### src/rtl/oled_fb_pkg.sv
// oled_fb_pkg: shared types and geometry helpers for the OLED framebuffer arbiter.
// Provides the FSM state enum, address width and per-mode framebuffer dimensions.
package oled_fb_pkg;

  localparam int ADDR_W = 13;

  typedef enum logic [1:0] {
    IDLE,
    RD_WAIT,
    RD_CAPT
  } fb_state_e;

  function automatic int fb_width(input int color);
    return (color != 0) ? 96 : 128;
  endfunction

  function automatic int fb_height(input int color);
    return (color != 0) ? 64 : 8;
  endfunction

  function automatic int FB_DEPTH(input int color);
    return fb_width(color) * fb_height(color);
  endfunction

endpackage

### src/rtl/oled_fb_addr.sv
// oled_fb_addr: combinational row*WIDTH+col mapper for display fetches.
// Ports: row (page/row index), col (column index) -> addr (linear pixel address).
import oled_fb_pkg::*;

module oled_fb_addr #(
  parameter int COLOR = 0
) (
  input  logic [5:0]        row,
  input  logic [6:0]        col,
  output logic [ADDR_W-1:0] addr
);

  localparam logic [ADDR_W-1:0] W = ADDR_W'(fb_width(COLOR));

  assign addr = ADDR_W'(row) * W + ADDR_W'(col);

endmodule

### src/rtl/oled_fb_arbiter.sv
// oled_fb_arbiter: shares one single-port framebuffer RAM between the OLED refresh
// fetch port (always wins) and a pixel-write client that uses every idle RAM cycle.
// Ports: disp_* fetch request/response, wr_* write handshake + drop pulse,
// ram_* registered RAM port, frame_done, swap_req/swap_pending.
// Option: define OLED_FB_DOUBLE_BUFFER_EN for two banks with frame-synchronous swap.
import oled_fb_pkg::*;

module oled_fb_arbiter #(
  parameter int COLOR = 0
) (
  input  logic              clk,
  input  logic              rst,
  input  logic              disp_read,
  input  logic [5:0]        disp_row,
  input  logic [6:0]        disp_col,
  output logic [7:0]        disp_data,
  output logic [15:0]       disp_data_rgb,
  output logic              disp_ack,
  input  logic              wr_valid,
  output logic              wr_ready,
  input  logic [ADDR_W-1:0] wr_addr,
  input  logic [15:0]       wr_data,
  output logic              wr_drop,
  output logic [ADDR_W-1:0] ram_addr,
  output logic              ram_bank,
  output logic              ram_we,
  output logic [15:0]       ram_wdata,
  input  logic [15:0]       ram_rdata,
  output logic              frame_done,
  input  logic              swap_req,
  output logic              swap_pending
);

  localparam int WIDTH  = fb_width(COLOR);
  localparam int HEIGHT = fb_height(COLOR);
  localparam logic [ADDR_W:0] DEPTH = (ADDR_W+1)'(FB_DEPTH(COLOR));

  fb_state_e         state_q, state_d;
  logic              rd_pending_q, rd_pending_d;
  logic [5:0]        row_q, row_d;
  logic [6:0]        col_q, col_d;
  logic [ADDR_W-1:0] ram_addr_q, ram_addr_d;
  logic              ram_bank_q, ram_bank_d;
  logic              ram_we_q, ram_we_d;
  logic [15:0]       ram_wdata_q, ram_wdata_d;
  logic              wr_drop_q, wr_drop_d;
  logic [15:0]       rgb_q, rgb_d;
  logic              capt_q, capt_d;
  logic              capt_last_q, capt_last_d;
  logic              disp_ack_q, disp_ack_d;
  logic              frame_done_q, frame_done_d;
  logic              front_q, front_d;
  logic              swap_pending_q, swap_pending_d;
  logic              back_bank;
  logic [ADDR_W-1:0] disp_addr;

  oled_fb_addr #(
    .COLOR(COLOR)
  ) u_addr (
    .row (row_q),
    .col (col_q),
    .addr(disp_addr)
  );

`ifdef OLED_FB_DOUBLE_BUFFER_EN
  // A swap_req landing in the frame_done cycle is folded in and taken.
  always_comb begin
    front_d        = front_q;
    swap_pending_d = swap_pending_q | swap_req;
    if (frame_done_q && swap_pending_d) begin
      front_d        = ~front_q;
      swap_pending_d = 1'b0;
    end
  end
  assign back_bank = ~front_q;
`else
  logic unused_swap;
  assign unused_swap    = swap_req;
  assign front_d        = 1'b0;
  assign swap_pending_d = 1'b0;
  assign back_bank      = 1'b0;
`endif

  assign wr_ready = !rst && state_q == IDLE && !rd_pending_q;

  always_comb begin
    state_d      = state_q;
    rd_pending_d = rd_pending_q;
    row_d        = row_q;
    col_d        = col_q;
    ram_addr_d   = ram_addr_q;
    ram_bank_d   = ram_bank_q;
    ram_we_d     = 1'b0;
    ram_wdata_d  = ram_wdata_q;
    wr_drop_d    = 1'b0;
    rgb_d        = rgb_q;
    capt_d       = 1'b0;
    capt_last_d  = 1'b0;
    disp_ack_d   = capt_q;
    frame_done_d = capt_last_q;

    if (disp_read && !rd_pending_q && state_q == IDLE) begin
      rd_pending_d = 1'b1;
      row_d        = disp_row;
      col_d        = disp_col;
    end

    unique case (state_q)
      IDLE: begin
        if (rd_pending_q) begin
          // Let a just-issued write finish its RAM cycle first.
          if (!ram_we_q) begin
            ram_addr_d   = disp_addr;
            ram_bank_d   = front_d;
            rd_pending_d = 1'b0;
            state_d      = RD_WAIT;
          end
        end else if (wr_valid) begin
          if ({1'b0, wr_addr} < DEPTH) begin
            ram_addr_d  = wr_addr;
            ram_wdata_d = wr_data;
            ram_bank_d  = back_bank;
            ram_we_d    = 1'b1;
          end else begin
            wr_drop_d = 1'b1;
          end
        end
      end
      RD_WAIT: state_d = RD_CAPT;
      RD_CAPT: begin
        rgb_d       = ram_rdata;
        capt_d      = 1'b1;
        capt_last_d = (row_q == 6'(HEIGHT-1)) &&
                      (col_q == 7'(WIDTH-1));
        state_d     = IDLE;
      end
      default: state_d = IDLE;
    endcase
  end

  always_ff @(posedge clk or posedge rst) begin
    if (rst) begin
      state_q        <= IDLE;
      rd_pending_q   <= 1'b0;
      row_q          <= '0;
      col_q          <= '0;
      ram_addr_q     <= '0;
      ram_bank_q     <= 1'b0;
      ram_we_q       <= 1'b0;
      ram_wdata_q    <= '0;
      wr_drop_q      <= 1'b0;
      rgb_q          <= '0;
      capt_q         <= 1'b0;
      capt_last_q    <= 1'b0;
      disp_ack_q     <= 1'b0;
      frame_done_q   <= 1'b0;
      front_q        <= 1'b0;
      swap_pending_q <= 1'b0;
    end else begin
      state_q        <= state_d;
      rd_pending_q   <= rd_pending_d;
      row_q          <= row_d;
      col_q          <= col_d;
      ram_addr_q     <= ram_addr_d;
      ram_bank_q     <= ram_bank_d;
      ram_we_q       <= ram_we_d;
      ram_wdata_q    <= ram_wdata_d;
      wr_drop_q      <= wr_drop_d;
      rgb_q          <= rgb_d;
      capt_q         <= capt_d;
      capt_last_q    <= capt_last_d;
      disp_ack_q     <= disp_ack_d;
      frame_done_q   <= frame_done_d;
      front_q        <= front_d;
      swap_pending_q <= swap_pending_d;
    end
  end

  assign disp_data     = rgb_q[7:0];
  assign disp_data_rgb = rgb_q;
  assign disp_ack      = disp_ack_q;
  assign wr_drop       = wr_drop_q;
  assign ram_addr      = ram_addr_q;
  assign ram_bank      = ram_bank_q;
  assign ram_we        = ram_we_q;
  assign ram_wdata     = ram_wdata_q;
  assign frame_done    = frame_done_q;
  assign swap_pending  = swap_pending_q;

endmodule

### config.mk
export PLATFORM = ihp-sg13g2
export DESIGN_NAME = oled_fb_arbiter
export DESIGN_NICKNAME = d
export VERILOG_FILES = /design/src/rtl/oled_fb_pkg.sv /design/src/rtl/oled_fb_addr.sv /design/src/rtl/oled_fb_arbiter.sv
export SDC_FILE = /design/constraint.sdc
export NUM_CORES = 1
export LEC_CHECK = 0
export BUFFER_PORTS_ARGS = -buffer_cell sg13g2_buf_2
export CORE_MARGIN = 25
export CORE_UTILIZATION = 50
export DETAILED_ROUTE_END_ITERATION = 7
export PLACE_DENSITY = 0.94
export SLEW_MARGIN = 15
export SYNTH_ARGS = -nofsm -noshare
export SYNTH_HDL_FRONTEND = slang
export SYNTH_HIERARCHICAL = 1
export SYNTH_SLANG_ARGS = --single-unit
### constraint.sdc
create_clock -name clk -period 4.1 [get_ports clk]
set_input_delay 0.41 -clock clk [delete_from_list [all_inputs] [get_ports clk]]
set_output_delay 0.41 -clock clk [all_outputs]
set_load 0.005 [all_outputs]
# --- After elaboration in Yosys (flattened, before gate mapping) ---
# Cells that the tools add are included.
op_classes:
  add_sub_neg: 1
  order_cmp: 1
  eq_ne: 7
  mux: 25
  n_bitwise: 1
  reduce_logical: 13
op_table:
  columns: ["op", "n"]
  rows:
  - ["13-bit two-way mux", 4]
  - ["1-bit two-way mux", 18]
  - ["13-bit by 7-bit adder with 13-bit output", 1]
  - ["13-bit by 11-bit < comparator with 1-bit output (second input constant)", 1]
  - ["4-bit AND reduction", 2]
  - ["7-bit == test (second input constant)", 1]
  - ["6-bit by 3-bit == test with 1-bit output (second input constant)", 1]
  - ["2-bit != test (second input constant)", 3]
  - ["1-bit logical AND", 5]
  - ["2-bit two-way mux", 2]
  - ["2-bit one-hot mux with 2 select lines", 1]
  - ["2-bit nonzero test", 2]
  - ["2-bit by 1-bit == test with 1-bit output (second input constant)", 1]
  - ["2-bit == test (second input constant)", 1]
  - ["1-bit zero test", 2]
  - ["2-bit zero test", 1]
  - ["2-bit AND reduction", 1]
  - ["1-bit inverter", 1]
totals:
  register_bits: 68
  in_bits: 63
  output_inout_bits: 60
  word_cells: 62

# --- Depth between registers and ports, before layout ---
# Gate-level depths: netlist (run 1).
depth:
  depth_word: 7
  depth_mapped: 7
  depth_no_buf: 4

# --- Modules after synthesis ---
# The synthesis (run 1) kept the hierarchy.
modules_own_cells:
  columns: ["mod", "n_inst", "cells_each", "area_per_inst_um2"]
  rows:
  - ["oled_fb_arbiter", 1, 179, 4949.7]
  - ["oled_fb_addr", 1, 13, 94.3]

# --- Least setup slack after synthesis (run 1) ---
# Ideal clock, no wire load.
synth_path:
  path_type: "input-to-output"
  start: "input rst"
  end: "output wr_ready"
  arrival_time_ns: 1.638
  required_ns: 3.690
  path_slack_ns: 2.052
  cell_stages: 2
  n_path_buf: 0
  path_cell_list: "inv_1 > and2_1"
synth_between:
  elab_chain_cells: 3
synth_rtl:
  columns: ["item", "line_no", "rtl"]
  rows:
  - ["start: declaration", "oled_fb_arbiter.sv:12", "input logic rst,"]
  - ["1-bit zero test (no source line)", null, null]
  - ["1-bit logical AND (2 in a row)", "oled_fb_arbiter.sv:84", "assign wr_ready = !rst && state_q == IDLE && !rd_pending_q;"]
  - ["end: declaration", "oled_fb_arbiter.sv:20", "output logic wr_ready,"]
# No other way between the ends.

# --- Worst setup path in the final report (run 1) ---
layout_path:
  start: "register state_q[0]"
  end: "output wr_ready"
layout_between:
  elab_chain_cells: 3
layout_rtl:
  columns: ["item", "line_no", "rtl"]
  rows:
  - ["start: declaration", "oled_fb_arbiter.sv:38", "fb_state_e state_q, state_d;"]
  - ["start signal: assignment", "oled_fb_arbiter.sv:160", "state_q <= state_d;"]
  - ["2-bit zero test", "oled_fb_arbiter.sv:84", null]
  - ["1-bit logical AND (2 in a row)", "oled_fb_arbiter.sv:84", null]
# No other way between the ends.

==> key figures, run 1 <==
Timing
  • Pins over their fanout limit: 1
  • Min cycle time layout: 1.31 ns
  • Worst rel slew slack: 0.903
  • Worst Skew: 0.00457 ns
  • Fin. Hold Viols: 0
  • Slew @ Worst Pin: 0.243 ns
  • Slew Limit Fails: 0
  • Fmax: 0.765 GHz
  • Period utilisation layout: 0.319
  • Unrepaired setup endpoints after global routing: no
  • Final setup viols: 0
  • Setup TNS: 0 ns

Route
  • Final routed DRC violation total: 0
  • Remaining antenna violation count: 0
  • Average vias per placed instance: 5.45
  • DR iter-0 viols: 38
  • Vias: 1786
  • Avg WL per Cell: 33.1 um
  • Pre-antenna DRT Iters: 4
  • Final Routed Wirelength: 10.9 mm

Floorplanning
  • I/O pin cnt: 123
  • Initial Util: 0.514
  • Die Area: 22600 sq um
  • Tap cell count: 0
  • # rows: 26
  • Core area: 9810 sq um
  • Die W: 150 um
  • Die Ht: 150 um

Worst setup path
  • Flop2flop setup slack: 2.81 ns
  • CP arrival: 0.90 ns
  • CP bufs+invs: 1
  • Worst Setup End Kind: output pin
  • CP Depth: 3
  • Worst path cell trace: nor3_2, and2_1, buf_2
  • Critical Path Sink: wr_ready
  • Critical path origin: state_q[0]
  • CP Launch Type: flip-flop
  • Slowest stage cell, crit path: dfrbpq_1
  • CP top delay family: simple AND/OR/NAND/NOR gates
  • Reg-to-Reg End: ram_addr[4]
  • CP Class: reg -> out
  • Reg2reg start: state_q[0]
  • Crit path max fanout: 4
  • Worst Reg2Reg Path Length in Cells: 5
  • CP max stage delay: 0.20 ns
  • CP required: 3.69 ns

Synth
  • Sequential share of the synthesized area: 0.651
  • Mux cell area share after synthesis: 0.255
  • Avg Cell Area, Syn: 26.3 sq um
  • #FFs+latches synth: 67
  • Post-synthesis compound-gate area fraction: 0.00180
  • Combinational family with the most area after synthesis: multiplexers
  • Post-synthesis cell count: 192
  • Cell variety after synth: 19
  • XOR/XNOR share of the synthesized area: 0
  • Synthesized area: 5040 sq um
  • Post-synthesis simple-gate area fraction: 0.0335
  • Syn. warnings: 4

Layout
  • Fin area: 6450 sq um
  • Area growth syn-to-layout: 27.9%
  • Fin nets: 380
  • Ant diodes: 0
  • Fill cells: 441
  • Share of cells above drive strength 1: 0.424

Power and ir drop
  • Leakage: 265 nW
  • P per Cell Area: 399 nW/um^2
  • Sequential Power Share: 0.557
  • VDD IR max: 0.00346 V
  • Sw Ratio: 0.209
  • Psw: 0.538 mW
  • Cell internal pwr: 2.04 mW
  • Clk pwr share: 0.188
  • Logic pwr share: 0.255

Global routing
  • GRT Total Usage: 0.0678
  • Number of global-route vias before repair: 2022
  • Total grt overflow: 0
  • Largest net degree at the start of global routing: 17
  • Initial antenna violation count: 0
  • First-pass GRT wire length: 15.6 mm

CTS
  • CTS buffer count: 17
  • CTS sink cnt: 67
  • CTS max path bufs: 2
  • Worst-Skew Late Latency: 0.33 ns
  • # Post-CTS Setup Buffers: 0
  • H-tree levels: 4
  • Root buffer cell: buf_4
  • Post-CTS resize count: 0
  • Register clock-pin slew on the reported worst setup and hold paths: 0.03 ns
  • Hold buffer count at cts: 0
  • CTS tree: done

Worst hold path
  • Hold Crit Class: reg -> reg
  • Worst hold stages: 0

Place
  • DPL Wire Length: 9.00 mm
  • RePlAce Congestion: 0.543
  • Area post-placement: 5990 sq um
  • IO buf count: 119

Job
  • Maximum capacitance violations: 0

Outcome
  • Status: complete, but fails checks
  • Failing checks: max-fanout violations
-- power groups by stage --
stage	Clock, mW	Sequential, mW	Combinational [mW]
floorplan	0	1.42	0.420
global placement	0	1.43	0.644
detailed placement	0	1.44	0.670
CTS	0.494	1.44	0.670
global route	0.527	1.46	0.717
finish	0.484	1.43	0.656
-- sequential cells by signal, indices dropped and copies added (netlist names) --
| signal | cells |
|---|---|
| capt_last_q | 1 |
| capt_q | 1 |
| col_q | 7 |
| disp_ack | 1 |
| disp_data_rgb | 16 |
| frame_done | 1 |
| ram_addr | 13 |
| ram_wdata | 16 |
| ram_we | 1 |
| rd_pending_q | 1 |
| row_q | 6 |
| state_q | 2 |
| wr_drop | 1 |
-- area by class of cell --
cell class                      count  area (sq um)  area share
Clock inverter                     13          70.8      0.0110
Sequential cell                    67          3280       0.509
Tie cell                            2          14.5     0.00225
Timing Repair Buffer              136          1200       0.186
Multi-Input combinational cell     89          1470       0.227
Inverter                            4          21.8     0.00338
Clock buffer                       17           392      0.0608
-- cells by family after synthesis --
kind of cell,count (synthesis)
other cells,1
simple gates,17
compound gates,1
buf+inv,35
mux,71
flops,67
-- layout by cell type, fill, tap and decap left out, types with 2 or more instances in the layout --
| master | netlist | routed |
|---|---|---|
| buf_1 | 25 | 17 |
| buf_2 | 2 | 119 |
| buf_8 | 1 | 16 |
| dfrbpq_1 | 67 | 67 |
| inv_1 | 4 | 17 |
| mux2_1 | 71 | 71 |
| nand2_1 | 2 | 2 |
| nand2_2 | 2 | 2 |
| nand3_1 | 2 | 2 |
| nand4_1 | 2 | 2 |
| nor2b_1 | 2 | 2 |
| nor3_1 | 3 | 3 |
| tielo | 1 | 2 |
-- cell usage after synthesis --
master    count  share of area
nand4_1       2         0.0043
nand2_1       2         0.0029
tielo         1         0.0014
and2_1        1         0.0018
buf_8         1         0.0047
nand2_2       2         0.0043
nand3_1       2         0.0036
buf_2         2         0.0036
or4_1         1         0.0029
nor2b_1       2         0.0036
buf_4         3         0.0086
nor3_1        3         0.0054
nor3_2        1         0.0032
buf_1        25          0.036
mux2_1       71           0.26
nor2_1        1         0.0014
dfrbpq_1     67           0.65
o21ai_1       1         0.0018
inv_1         4         0.0043
-- through the flow --
stage,setup WS (ns),utilization,hold slack (ns),std cells,power [mW]
after floorplan,2.05,-,0.184,193,1.84
after global placement,2.55,0.610,0.184,298,2.08
after detailed placement,2.48,0.610,0.184,298,2.11
after CTS,2.78,0.657,0.195,328,2.60
after global routing,2.69,0.657,0.196,328,2.71
final,2.79,0.657,0.193,328,2.57
-- worst register-to-register path, delay by kind of cell, from the launching register on --
family | cells | stage delay (ns)
buffers and inverters | 1 | 0.24
muxes | 1 | 0.21
and+or+nand+nor | 3 | 0.53
DFF | 1 | 0.20
-- layer usage --
layer / share of wire / GRT usage / vias up / routed length [um]
Metal3: 0.43 / 0.101 / 22 / 4630
Metal2: 0.56 / 0.180 / 807 / 6060
Metal4: 0.015 / 0 / 0 / 162
Metal5: 0 / 0 / - / 0
Metal1: - / - / 957 / -
-- how the worst min path moves through the flow --
stage | startpoint | end | slack [ns]
floorplan | capt_q | disp_ack | 0.18
global placement | capt_last_q | frame_done | 0.18
detailed placement | capt_last_q | frame_done | 0.18
CTS | capt_q | disp_ack | 0.19
global route | capt_q | disp_ack | 0.20
finish | capt_q | disp_ack | 0.19
(Power assumes the default switching activity.)
==> run 2, diff against run 1 <==
- CORE_UTILIZATION: 50 -> 49
- PLACE_DENSITY: 0.94 -> 0.93
- clock period: 4.1 -> 1.25 ns (I/O delays scaled with it)
==> key figures, run 2 (synthesis results as in run 1) <==
Outcome
  • Status: complete, but fails checks
  • Failing checks: max-fanout violations

Route
  • Final routed DRC violation total: 0
  • Pre-antenna DRT Iters: 4
  • Average vias per placed instance: 5.30
  • Final Routed Wirelength: 12.2 mm
  • Avg WL per Cell: 32.2 um
  • Remaining antenna violation count: 0
  • Vias: 2004
  • DR iter-0 viols: 113

Floorplanning
  • Core area: 9910 sq um
  • # rows: 26
  • I/O pin cnt: 123
  • Tap cell count: 0
  • Die Area: 22900 sq um
  • Initial Util: 0.509
  • Die Ht: 151 um
  • Die W: 151 um

Worst setup path
  • CP top delay family: buffers and inverters
  • Flop2flop setup slack: 0.11 ns
  • Crit path max fanout: 8
  • CP arrival: 1.35 ns
  • Worst Setup End Kind: flip-flop
  • Critical Path Sink: ram_addr[4]
  • Reg-to-Reg End: ram_addr[4]
  • Reg2reg start: rd_pending_q
  • Worst Reg2Reg Path Length in Cells: 4
  • CP Launch Type: flip-flop
  • CP bufs+invs: 2
  • CP max stage delay: 0.28 ns
  • Worst path cell trace: buf_1, buf_1, mux2_1, mux2_1
  • CP Class: reg -> reg
  • Critical path origin: rd_pending_q
  • CP Depth: 4
  • CP required: 1.46 ns
  • Slowest stage cell, crit path: buf_1

Timing
  • Final worst setup slack: 0.109 ns
  • Fmax: 0.876 GHz
  • Worst Skew: 0.00264 ns
  • Final setup viols: 0
  • Unrepaired setup endpoints after global routing: no
  • Period utilisation layout: 0.913
  • Slew @ Worst Pin: 0.258 ns
  • Setup TNS: 0 ns
  • Pins over their fanout limit: 1
  • Min cycle time layout: 1.14 ns
  • Worst rel slew slack: 0.897
  • Final worst hold slack: 0.0305 ns
  • Fin. Hold Viols: 0
  • Slew Limit Fails: 0

Layout
  • Share of cells above drive strength 1: 0.399
  • Commonest non-fill, non-tap cells in the layout: buf_2 (129), mux2_1 (71), dfrbpq_1 (67), dlygate4sd3_1 (46)
  • Non-filler cells, final: 378
  • Fin nets: 430
  • Most common cell after layout, fill and taps aside: buf_2
  • Ant diodes: 0
  • Fin area: 7260 sq um
  • Area growth syn-to-layout: 43.9%

Job
  • Maximum capacitance violations: 0

Global routing
  • Number of global-route vias before repair: 2220
  • GRT Total Usage: 0.0733
  • Largest net degree at the start of global routing: 17
  • Initial antenna violation count: 0
  • Total grt overflow: 0
  • First-pass GRT wire length: 17.9 mm

Power and ir drop
  • Leakage: 244 nW
  • P per Cell Area: 1180 nW/um^2
  • VDD IR max: 0.00829 V

Place
  • DP Cell Count: 302
  • Area post-placement: 6040 sq um
  • IO buf count: 119
  • RePlAce Congestion: 0.567
  • DPL Wire Length: 8.90 mm
  • Worst slack, placed: 0.0937 ns

Worst hold path
  • Hold Crit Class: in -> reg

CTS
  • Register clock-pin slew on the reported worst setup and hold paths: 0.03 ns
  • CTS max path bufs: 2
  • # Post-CTS Setup Buffers: 0
  • Worst-Skew Late Latency: 0.33 ns
  • Root buffer cell: buf_4
  • CTS buffer count: 17
  • H-tree levels: 4
  • CTS tree: done
  • CTS sink cnt: 67
==> run 2: changes by cell type in the layout (fill, tap and decap cells not counted) <==
cell / previous run / this run
inv_2: 0 / 1
buf_4: 1 / 2
buf_1: 17 / 10
inv_1: 17 / 16
dlygate4sd3_1: 0 / 46
buf_2: 119 / 129
==> run 2: area by class of cell <==
| type | count | area (sq um) |
|---|---|---|
| fill | 369 | 2650 |
| clock buffer | 17 | 392 |
| clock inverter | 13 | 70.8 |
| timing repair buffer | 186 | 2010 |
| tie | 2 | 14.5 |
| inverter | 4 | 23.6 |
| multi-input combinational | 89 | 1470 |
| sequential | 67 | 3280 |
==> run 2: worst min-delay path by stage <==
stage	from	endpoint	slack, ns	cells past startpoint
6_report	wr_addr[12]	wr_drop	0.03	3
5_1_grt	rst	ram_addr[0]	0.02	2
4_1_cts	wr_addr[12]	wr_drop	0.009	3
3_5_place_dp	capt_q	disp_ack	0.18	0
3_3_place_gp	capt_last_q	frame_done	0.18	0
2_1_floorplan	capt_q	disp_ack	0.18	0
==> run 2: worst register-to-register path, delay by kind of cell, from the launching register on <==
kind	cells	stage delay [ns]
buffers and inverters	2	0.48
flip-flops	1	0.19
multiplexers	2	0.35
==> run 2: what timing repair did <==
action                                  4_1_cts  5_1_grt
hold endpoints to repair                     46        0
endpoints found under the setup margin        0        8
hold buffers                                 46        0
gates resized for setup                       0        1
==> run 2: power breakdown <==
part | internal (mW) | switching, mW
clock network | 0.994 | 0.599
registers | 4.31 | 0.395
logic | 1.47 | 0.820
total | 6.78 | 1.81
==> run 2: per-layer routing <==
metal | GRT usage | share of wire | wire length, um
Metal2 | 0.197 | 0.58 | 7060
Metal3 | 0.106 | 0.40 | 4860
Metal4 | 0.000775 | 0.020 | 248
Metal5 | 0 | 0.00057 | 7
==> run 2: metrics by stage <==
| stage | utilization | power, mW |
|---|---|---|
| 2_1_floorplan | - | 6.02 |
| 3_3_place_gp | 0.609 | 6.85 |
| 3_5_place_dp | 0.610 | 6.97 |
| 4_1_cts | 0.732 | 8.66 |
| 5_1_grt | 0.733 | 9.03 |
| 6_report | 0.733 | 8.60 |
